File: src/rtl/stack_unit.sv
// LIFO stack for data bytes and return addresses, with registered pop data and
// sticky overflow/underflow flags. Storage is never reset; Count alone gates access.
module stack_unit #(
    parameter int unsigned DEPTH = 16,
    parameter int unsigned WIDTH = 8
) (
    input  logic                       clk,
    input  logic                       Reset,
    input  logic                       StackWrite,
    input  logic                       StackRead,
    input  logic [WIDTH-1:0]           Datain,
    input  logic                       ErrClear,
    output logic [WIDTH-1:0]           Dataout,
    output logic                       DataValid,
    output logic [$clog2(DEPTH):0]     Count,
    output logic                       Full,
    output logic                       Empty,
    output logic                       Overflow,
    output logic                       Underflow
);

    localparam int unsigned AW = $clog2(DEPTH);
    localparam int unsigned CW = AW + 1;

    logic [WIDTH-1:0] mem_q [DEPTH];

    logic [CW-1:0]    count_q, count_d;
    logic [WIDTH-1:0] dout_q, dout_d;
    logic             valid_q, valid_d;
    logic             ovf_q, ovf_d;
    logic             unf_q, unf_d;

    logic             mem_we;
    logic [AW-1:0]    mem_waddr;
    logic [WIDTH-1:0] mem_wdata;

    logic [AW-1:0]    wr_addr;
    logic [AW-1:0]    top_addr;
    logic             full;
    logic             empty;

    assign full     = (count_q == CW'(DEPTH));
    assign empty    = (count_q == '0);
    assign wr_addr  = count_q[AW-1:0];
    assign top_addr = AW'(count_q - CW'(1));

    always_comb begin
        count_d   = count_q;
        dout_d    = dout_q;
        valid_d   = 1'b0;
        ovf_d     = ErrClear ? 1'b0 : ovf_q;
        unf_d     = ErrClear ? 1'b0 : unf_q;
        mem_we    = 1'b0;
        mem_waddr = wr_addr;
        mem_wdata = Datain;

        unique case ({StackWrite, StackRead})
            2'b10: begin
                if (full) begin
                    ovf_d = 1'b1;
                end else begin
                    mem_we  = 1'b1;
                    count_d = count_q + CW'(1);
                end
            end
            2'b01: begin
                if (empty) begin
                    unf_d = 1'b1;
                end else begin
                    dout_d  = mem_q[top_addr];
                    valid_d = 1'b1;
                    count_d = count_q - CW'(1);
                end
            end
            2'b11: begin
                valid_d = 1'b1;
                if (empty) begin
                    // Nothing to swap with: forward the pushed value straight out.
                    dout_d = Datain;
                end else begin
                    dout_d    = mem_q[top_addr];
                    mem_we    = 1'b1;
                    mem_waddr = top_addr;
                end
            end
            default: ;
        endcase
    end

    always_ff @(posedge clk) begin
        if (Reset) begin
            count_q <= '0;
            dout_q  <= '0;
            valid_q <= 1'b0;
            ovf_q   <= 1'b0;
            unf_q   <= 1'b0;
        end else begin
            count_q <= count_d;
            dout_q  <= dout_d;
            valid_q <= valid_d;
            ovf_q   <= ovf_d;
            unf_q   <= unf_d;
        end
    end

    always_ff @(posedge clk) begin
        if (mem_we && !Reset) begin
            mem_q[mem_waddr] <= mem_wdata;
        end
    end

    assign Dataout   = dout_q;
    assign DataValid = valid_q;
    assign Count     = count_q;
    assign Full      = full;
    assign Empty     = empty;
    assign Overflow  = ovf_q;
    assign Underflow = unf_q;

endmodule

File: config.mk
export PLATFORM = ihp-sg13g2
export DESIGN_NAME = stack_unit
export DESIGN_NICKNAME = d
export VERILOG_FILES = /design/src/rtl/stack_unit.sv
export SDC_FILE = /design/constraint.sdc
export NUM_CORES = 1
export LEC_CHECK = 0
export BUFFER_PORTS_ARGS = -buffer_cell sg13g2_buf_2
export CORE_ASPECT_RATIO = 1.4
export CORE_MARGIN = 24
export CORE_UTILIZATION = 25
export CTS_CLUSTER_DIAMETER = 60
export CTS_CLUSTER_SIZE = 6
export DETAILED_ROUTE_END_ITERATION = 12
export GPL_TIMING_DRIVEN = 0
export PLACE_DENSITY_LB_ADDON = 0.08
export SKIP_LAST_GASP = 1
export SYNTH_ARGS = -nofsm -noshare
export SYNTH_HDL_FRONTEND = slang
export SYNTH_SLANG_ARGS = --single-unit
File: constraint.sdc
create_clock -name clk -period 3.05 [get_ports clk]
set_input_delay 0.1525 -clock clk [delete_from_list [all_inputs] [get_ports clk]]
set_output_delay 0.1525 -clock clk [all_outputs]
set_load 0.01 [all_outputs]
==> results of run 1 <==
==> how the worst min path moves through the flow <==
stage	depth (start not counted)	start	to
4_1_cts	5	Reset	Dataout[1]
6_report	5	Reset	Dataout[1]
5_1_grt	5	Reset	Dataout[1]
3_5_place_dp	1	mem_q[14][7]	mem_q[14][7]
3_3_place_gp	1	mem_q[14][7]	mem_q[14][7]
2_1_floorplan	1	mem_q[7][4]	mem_q[7][4]
==> report_power, final <==
group | switching (uW) | total (uW) | internal, uW
registers | 115 | 3150 | 3030
logic | 474 | 875 | 401
clock network | 706 | 2280 | 1570
==> cell families after synthesis <==
logic type | count (synthesis) | synth area share, %
flip-flops | 144 | 54.5
multiplexers | 138 | 20.3
AND/OR/NAND/NOR | 149 | 9.85
buffers and inverters | 84 | 5.56
XOR/XNOR | 8 | 0.898
other | 1 | 0.0561
AO/OA/AOI/OAI | 108 | 8.82
==> flip-flops by register name, summed over array words and instances, names as in the netlist <==
signal     count
mem_q        128
Dataout        8
Count          5
DataValid      1
Overflow       1
Underflow      1
==> worst max-delay path, delay by kind of cell (launching register included) <==
family / cells / cell delay [ns]
buffers and inverters: 5 / 1.05
AO/OA/AOI/OAI: 3 / 0.67
AND/OR/NAND/NOR: 2 / 0.22
flip-flops: 1 / 0.21
==> per-stage QoR <==
stage	instance area (sq um)	utilization [%]
3_5_place_dp	14400	28.4
5_1_grt	16000	31.5
6_report	16000	31.5
2_1_floorplan	14000	-
3_3_place_gp	14200	27.9
4_1_cts	16000	31.5
==> cell usage after synthesis, types with 6 or more instances <==
library cell  instances  area share (%)
a221oi_1             20             2.2
mux4_1                6             1.8
buf_1                37             2.1
buf_2                 6            0.42
a22oi_1              19             1.6
nand2b_1             15             1.1
and2_1               18             1.3
mux2_1              132              19
inv_1                22            0.93
o21ai_1              31             2.2
buf_4                19             2.1
nor2b_1              22             1.5
or2_1                 9            0.63
nor2_1               30             1.7
dfrbpq_1            144              55
nor3_1               10            0.70
nand2_1              32             1.8
a21oi_1              33             2.3
==> cells in the final DEF (no fill, tap or decap), drive strengths merged, types with 19 or more instances in the layout <==
master  count
tiehi     144
inv        38
mux2      132
buf       166
o21ai      31
nand2      32
a221oi     20
nor2       33
nor2b      22
a21oi      33
dfrbpq    144
a22oi      19
==> area by class of cell <==
class | instances | area [sq um]
clock inverter | 16 | 87.1
inverter | 22 | 120
fill | 3369 | 34800
buffer | 62 | 599
tie | 144 | 1050
multi-input combinational | 403 | 5150
timing repair buffer | 56 | 452
clock buffer | 49 | 1500
sequential | 144 | 7050
==> metal layers <==
layer | vias up | global-route usage, % | part of all wire, %
Metal1 | 2700 | - | -
Metal2 | 2550 | 15.8 | 55
Metal3 | 104 | 8.97 | 41
Metal4 | 0 | 0.107 | 4.0
Metal5 | - | 0 | 0
==> what timing repair did <==
| action | 4_1_cts | 5_1_grt |
|---|---|---|
| hold buffers | 1 | 0 |
| setup buffers | 0 | 0 |
| endpoints found under the hold margin | 2 | 0 |
| endpoints found under the setup margin | 0 | 0 |
==> results.ini, run 1 <==
[run]
cap_viol_max_count=0

[worst_setup_path]
crit_required_ns=3.29
cpMaxStageDelayCell=buf_1
startpoint_type=register
cp_max_fo=8
reg2regPathDepth=10
crit_chain=buf_4 > buf_1 > inv_1 > buf_1 > buf_1 > a221oi_1 > o21ai_1 > nor2b_1 > a221oi_1 > nor3_1
crit_path_end_kind=register
setup.worst_path.start=Count[1]
r2r_setup_slack_ns=0.77
crit_type=register to register
crit_top_cell=buf_1
rr_startpoint=Count[1]
reg2reg_to=Dataout[3]
arrival_ns=2.52
cp-endpoint=Dataout[3]
cp_slowest_stage_delay_ns=0.27

[die]
die_area_sq_um=76200
tapCellCount=0
rows=70
fp.dieW_um=240
core_sq_um=50800
start_util_pct=25.5
pin_count=31
die_h_um=317

[clocking]
cts_tree=built
numClockSinks=144
cts_max_path_buffers=3
clk_pin_slew_ns=0.03
htree_levels=5
cts_resized=0
numCtsBuffers=49
cts-root-buf=buf_8
clock_latency_ns=0.37

[logic_synthesis]
synth_flop_cell=dfrbpq_1
synth_cell_types=29
synth-seq-cells=144
syn_avg_cell_area_sq_um=20.5
syn_inst=632
ys_warn_count=1
synth-seq-area-share_pct=54.5
synth_area_sq_um=12900

[detailed_routing]
wl_metal2_um=19100
postRouteWirelength_um=34500
drc=0
post_drt_wl_per_cell_um=38.5
vias=5354
vias_per_cell=5.98
dr_wl_metal4_um=1370
ant_nets=0
firstDrtPassIters=4
drt_iter0_drc=263
route.metal3.wl_um=14000

[sta]
tightest_slew_ns=0.440
hold_viol=0
clock_skew_ns=0.00549
fin_ws_ns=0.773
drv_fanout=1
finalSetupViolations=0
drv_slew=0
whs_ns=0.0877
rsz0062_at_grt=false
period_needed_ns=2.28
relSlewSlack_pct=82.4
clock.fmax_mhz=439
fin_tns_setup_ns=0
timing.final.crit_share_pct=74.6

[placed_design]
place.gp.congestion=0.484
io_buffers=20
dp.cells=830
detailedPlace.worstSlack_ns=0.807
dp_hpwl_um=26300

[global_route]
gr-total-overflow=0
first_global_vias=5668
grtUsageTotal_pct=6.05
antenna_found_initial=0
grt_max_degree=17
grt_pass1_wl_um=48500

[power]
power_density_nw_per_um2=393
leakage_uw=2.25
power_uw=6300
peakVddDrop_uv=3240

[cells_and_area]
diodes=0
drive_gt1_share_pct=10.9
syn2layout_area_growth_pct=23.8
fin_cells=896
nets=895

[run_status]
violations=fanout limit
status=finished, violations left

[worst_hold_path]
hold_class=primary input to register

Power figures use the tool's default switching activity.
==> run 2, diff against run 1 <==
Clock period 3.05 ns to 1.8 ns, I/O delays scaled along.
==> run 2 against run 1 <==
Net effect: the run still ends with fanout limit unresolved; worst setup slack got worse by 0.66 ns; core utilization rose by 0.50 points; non-clock buffer count rose by 5; sequential power rose by 69%; power rose by 71%; cell count rose by 0.56%; first-iteration DRC count rose by 5.7%; via count rose by 0.35%; largest power group unchanged; routed wire length rose by 0.32%; largest cell class unchanged; global-route usage barely moved; register-to-register slack got worse by 0.66 ns; final area rose by 1.6%.
==> results.ini, run 2 (synthesis results as in run 1) <==
[worst_hold_path]
hold_start=Datain[4]
min_path_cells=2
hold_class=primary input to register
worstHoldEndpoint=mem_q[8][4]

[cells_and_area]
nets=900
final_cell_mix=144 x dfrbpq_1, 144 x tiehi, 132 x mux2_1
largest_reg_flops=128
top_register=mem_q
nFillCells=3350
drive_gt1_share_pct=14.7
diodes=0
syn2layout_area_growth_pct=25.8
final_area_sq_um=16300
fin_cells=901

[power]
leakage_uw=2.24
swShare_pct=20.7
peakVddDrop_uv=5520
switchingPower_uw=2220
p_int_uw=8540
clockPowerShare_pct=35.9
combPwrFrac_pct=14.6
power_density_nw_per_um2=662
power.share.sequential_pct=49.5

[sta]
finalSetupViolations=0
hold_viol=0
clock.fmax_mhz=592
relSlewSlack_pct=87.1
drv_slew=0
fin_tns_setup_ns=0
clock_skew_ns=0.00528
drv_fanout=1
period_needed_ns=1.69
fin_ws_ns=0.112
rsz0062_at_grt=false
tightest_slew_ns=0.324
timing.final.crit_share_pct=93.8

[run_status]
status=finished, violations left
violations=fanout limit

[die]
start_util_pct=25.5
core_sq_um=50800
rows=70
die_area_sq_um=76200
die_h_um=317
pin_count=31
tapCellCount=0
fp.dieW_um=240

[clocking]
htree_levels=5
numCtsBuffers=49
clk_pin_slew_ns=0.03
cts_max_path_buffers=3
numClockSinks=144
cts_tree=built
cts-root-buf=buf_8
clock_latency_ns=0.38

[worst_setup_path]
cp_max_fo=8
reg2regPathDepth=10
arrival_ns=1.94
r2r_setup_slack_ns=0.11
rr_startpoint=Count[3]
reg2reg_to=Dataout[3]
crit_required_ns=2.05
setup.worst_path.start=Reset
startpoint_type=primary input
crit_path_end_kind=register
crit_type=primary input to register

[global_route]
grt_pass1_wl_um=48600
gr-total-overflow=0
grtUsageTotal_pct=6.05
first_global_vias=5688
antenna_found_initial=0
grt_max_degree=17

[placed_design]
place.gp.congestion=0.484
placed_cell_area_sq_um=14400
dp_hpwl_um=26300
dp.cells=830
detailedPlace.worstSlack_ns=-0.443
io_buffers=20

[detailed_routing]
post_drt_wl_per_cell_um=38.4
vias=5373
vias_per_cell=5.96
drc=0
firstDrtPassIters=4
ant_nets=0
drt_iter0_drc=278
postRouteWirelength_um=34600

[run]
cap_viol_max_count=0

## run 2: per-stage QoR
step                      util (%)  total power (uW)  hold WS (ns)
after floorplan                  -              6280         0.247
after global placement        27.9              6790         0.308
after detailed placement      28.4              6870         0.309
after CTS                     31.8             10800        0.0210
after global routing          32.0             11200        0.0306
final                         32.0             10800        0.0453
## run 2: power groups by stage
stage	combinational, uW	clock [uW]	sequential [uW]
detailed placement	1500	0	5370
floorplan	964	0	5310
global route	1720	4080	5380
CTS	1550	3920	5340
finish	1570	3860	5330
global placement	1430	0	5360
## run 2: how the worst max path moves through the flow
stage,endpoint,cells after the start
after CTS,Dataout[5],10
after detailed placement,Dataout[3],10
after global routing,Dataout[3],8
final,mem_q[14][3],11
after global placement,Dataout[0],8
after floorplan,mem_q[11][0],9
## run 2: final cells by class
cell class	count	area (sq um)	area share, %
flip-flops and latches	144	7050	43.4
clock buffers	49	1500	9.25
repair buffers	62	657	4.04
inverters	22	122	0.747
plain buffers	61	631	3.88
tie cells	144	1050	6.42
clock inverters	16	87.1	0.535
multi-input cells	403	5170	31.8
## run 2: critical path, cell delays in order
cell           delay [ns]
dlygate4sd3_1        0.36
buf_2                0.08
buf_4                0.09
buf_1                0.18
inv_1                0.25
nand4_1              0.16
o21ai_1              0.08
nor2b_1              0.25
nand2_1              0.10
buf_4                0.14
mux2_1               0.16
## run 2: per-layer routing
layer	global-route usage, %	vias up	wire length, um
Metal1	-	2711	-
Metal2	15.8	2563	19700
Metal3	8.99	99	14000
Metal5	0	-	0
Metal4	0.107	0	842
## run 2: timing repair
| item | CTS | global route |
|---|---|---|
| setup buffers | 2 | 3 |
| hold buffers | 2 | 0 |
| pin swaps | 4 | 11 |
| endpoints found under the hold margin | 3 | 0 |
| resized for setup | 35 | 18 |
| endpoints found under the setup margin | 124 | 61 |
==> run 3, diff against run 2 <==
Settings changed: PLACE_DENSITY_LB_ADDON 0.08 to 0.05.
==> run 3 against run 2 <==
Net effect: power is 0.13% higher; core utilization hardly changed; the flow still finishes with violations (fanout limit); clock skew is 0.0049 ns higher; clock power hardly changed; sequential cell count stayed put; clock-buffer cell count stayed put.
==> results.ini, run 3 (synthesis results as in run 1) <==
[placed_design]
placed_cell_area_sq_um=14400
place.gp.congestion=0.482
detailedPlace.worstSlack_ns=-0.502
io_buffers=20
dp_hpwl_um=27500

[worst_hold_path]
hold_class=primary input to register
worstHoldEndpoint=Dataout[1]
min_path_cells=5
hold_start=Reset

[detailed_routing]
vias_per_cell=5.92
post_drt_wl_per_cell_um=39.9
firstDrtPassIters=4
drt_iter0_drc=224
postRouteWirelength_um=35900
ant_nets=0
drc=0
vias=5331

[power]
power.share.sequential_pct=49.5
swShare_pct=20.7
clockPowerShare_pct=35.8
p_int_uw=8550
power_density_nw_per_um2=663
power_uw=10800
combPwrFrac_pct=14.8
switchingPower_uw=2230
leakage_uw=2.25
peakVddDrop_uv=9720

[global_route]
grt_max_degree=17
grt_use_metal2_pct=16.3
top_usage_layer=Metal2
grt_pass1_wl_um=50600
grtUsageTotal_pct=6.34
use_metal4_pct=0.0897
gr-total-overflow=0
first_global_vias=5807
grt_util_metal3_pct=9.58
antenna_found_initial=0

[cells_and_area]
final_area_sq_um=16300
nets=899
final_util_pct=32.0
syn2layout_area_growth_pct=25.8
diodes=0
nFillCells=3319
top_register=mem_q
drive_gt1_share_pct=14.8
final_common_cell=tiehi
final_cell_mix=144 x tiehi, 143 x dfrbpq_1, 132 x mux2_1
largest_reg_flops=128

[worst_setup_path]
reg2regPathDepth=10
crit_top_cell=buf_8
cpMaxStageDelayCell=a221oi_1
critPathTopFamily=compound AO/OA/AOI/OAI gates
arrival_ns=1.95
reg2reg_to=Dataout[2]
cp_slowest_stage_delay_ns=0.25
crit_path_end_kind=register
crit_required_ns=2.05
crit_type=register to register
rr_startpoint=Count[1]
cp_num_buf_inv=5
startpoint_type=register
crit_chain=buf_8 > buf_8 > inv_1 > buf_2 > buf_8 > a221oi_1 > o21ai_1 > nor2b_1 > a221oi_1 > nor3_1
cp_max_fo=8
r2r_setup_slack_ns=0.10

[clocking]
numClockSinks=144
clk_pin_slew_ns=0.03
clock_latency_ns=0.38
cts_tree=built
htree_levels=5
cts_max_path_buffers=3
numCtsBuffers=49
cts-root-buf=buf_8

[die]
die_h_um=317
core_sq_um=50800
rows=70
pin_count=31
die_area_sq_um=76200
start_util_pct=25.5
tapCellCount=0
fp.dieW_um=240

[run_status]
violations=fanout limit
status=finished, violations left

[sta]
finalSetupViolations=0
relSlewSlack_pct=87.8
drv_fanout=1
period_needed_ns=1.70
tightest_slew_ns=0.305
clock.fmax_mhz=590
timing.final.crit_share_pct=94.2
fin_tns_setup_ns=0
fin_ws_ns=0.105
rsz0062_at_grt=true
hold_viol=0
drv_slew=0
clock_skew_ns=0.0102

[run]
cap_viol_max_count=0

run 3: cell count changes in the layout (fill, tap and decap cells not counted), sizes merged:
cell,before,now
dlygate4sd3,2,1
run 3: layout make-up:
| type | instances | area [sq um] | area share, % |
|---|---|---|---|
| clock inverters | 16 | 87.1 | 0.535 |
| flip-flops and latches | 144 | 7060 | 43.4 |
| tie cells | 144 | 1050 | 6.42 |
| inverters | 22 | 120 | 0.736 |
| plain buffers | 61 | 639 | 3.93 |
| repair buffers | 61 | 650 | 3.99 |
| clock buffers | 49 | 1500 | 9.25 |
| multi-input cells | 403 | 5170 | 31.8 |
run 3: timing repair:
| item | CTS | global route |
|---|---|---|
| gates resized for setup | 40 | 16 |
| setup buffers | 2 | 3 |
| hold buffers | 1 | 0 |
| endpoints found under the hold margin | 2 | 0 |
| endpoints found under the setup margin | 117 | 15 |
| pin swaps | 7 | 11 |
run 3: through the flow:
step	cells	hold WS, ns
after floorplan	775	0.247
after global placement	795	0.305
after detailed placement	830	0.303
after CTS	898	0.00485
after global routing	900	0.00559
final	900	0.0351
run 3: power by group through the flow:
stage          logic, uW  clock network (uW)  registers [uW]
2_1_floorplan        964                   0            5310
5_1_grt             1760                4090            5380
4_1_cts             1570                3910            5340
3_3_place_gp        1440                   0            5360
6_report            1590                3860            5340
3_5_place_dp        1520                   0            5380
run 3: how the worst max path moves through the flow:
stage,to,from,slack [ns],cells past startpoint
detailed placement,Dataout[3],Count[0],-0.50,10
global route,Dataout[5],Count[0],-0.04,10
finish,Dataout[2],Count[1],0.10,10
floorplan,mem_q[11][0],Count[0],0.54,9
CTS,Dataout[3],Count[3],-0.01,10
global placement,Dataout[3],Count[0],-0.17,8
run 3: metal layers:
metal	vias to the layer above	routed length (um)
Metal3	89	14800
Metal5	-	41
Metal4	6	1140
Metal2	2538	20000
Metal1	2698	-
run 3: worst register-to-register path, delay by kind of cell (launching register included):
family,cells,stage delay (ns)
compound gates,3,0.64
buf+inv,5,0.52
flops,1,0.21
simple gates,2,0.21
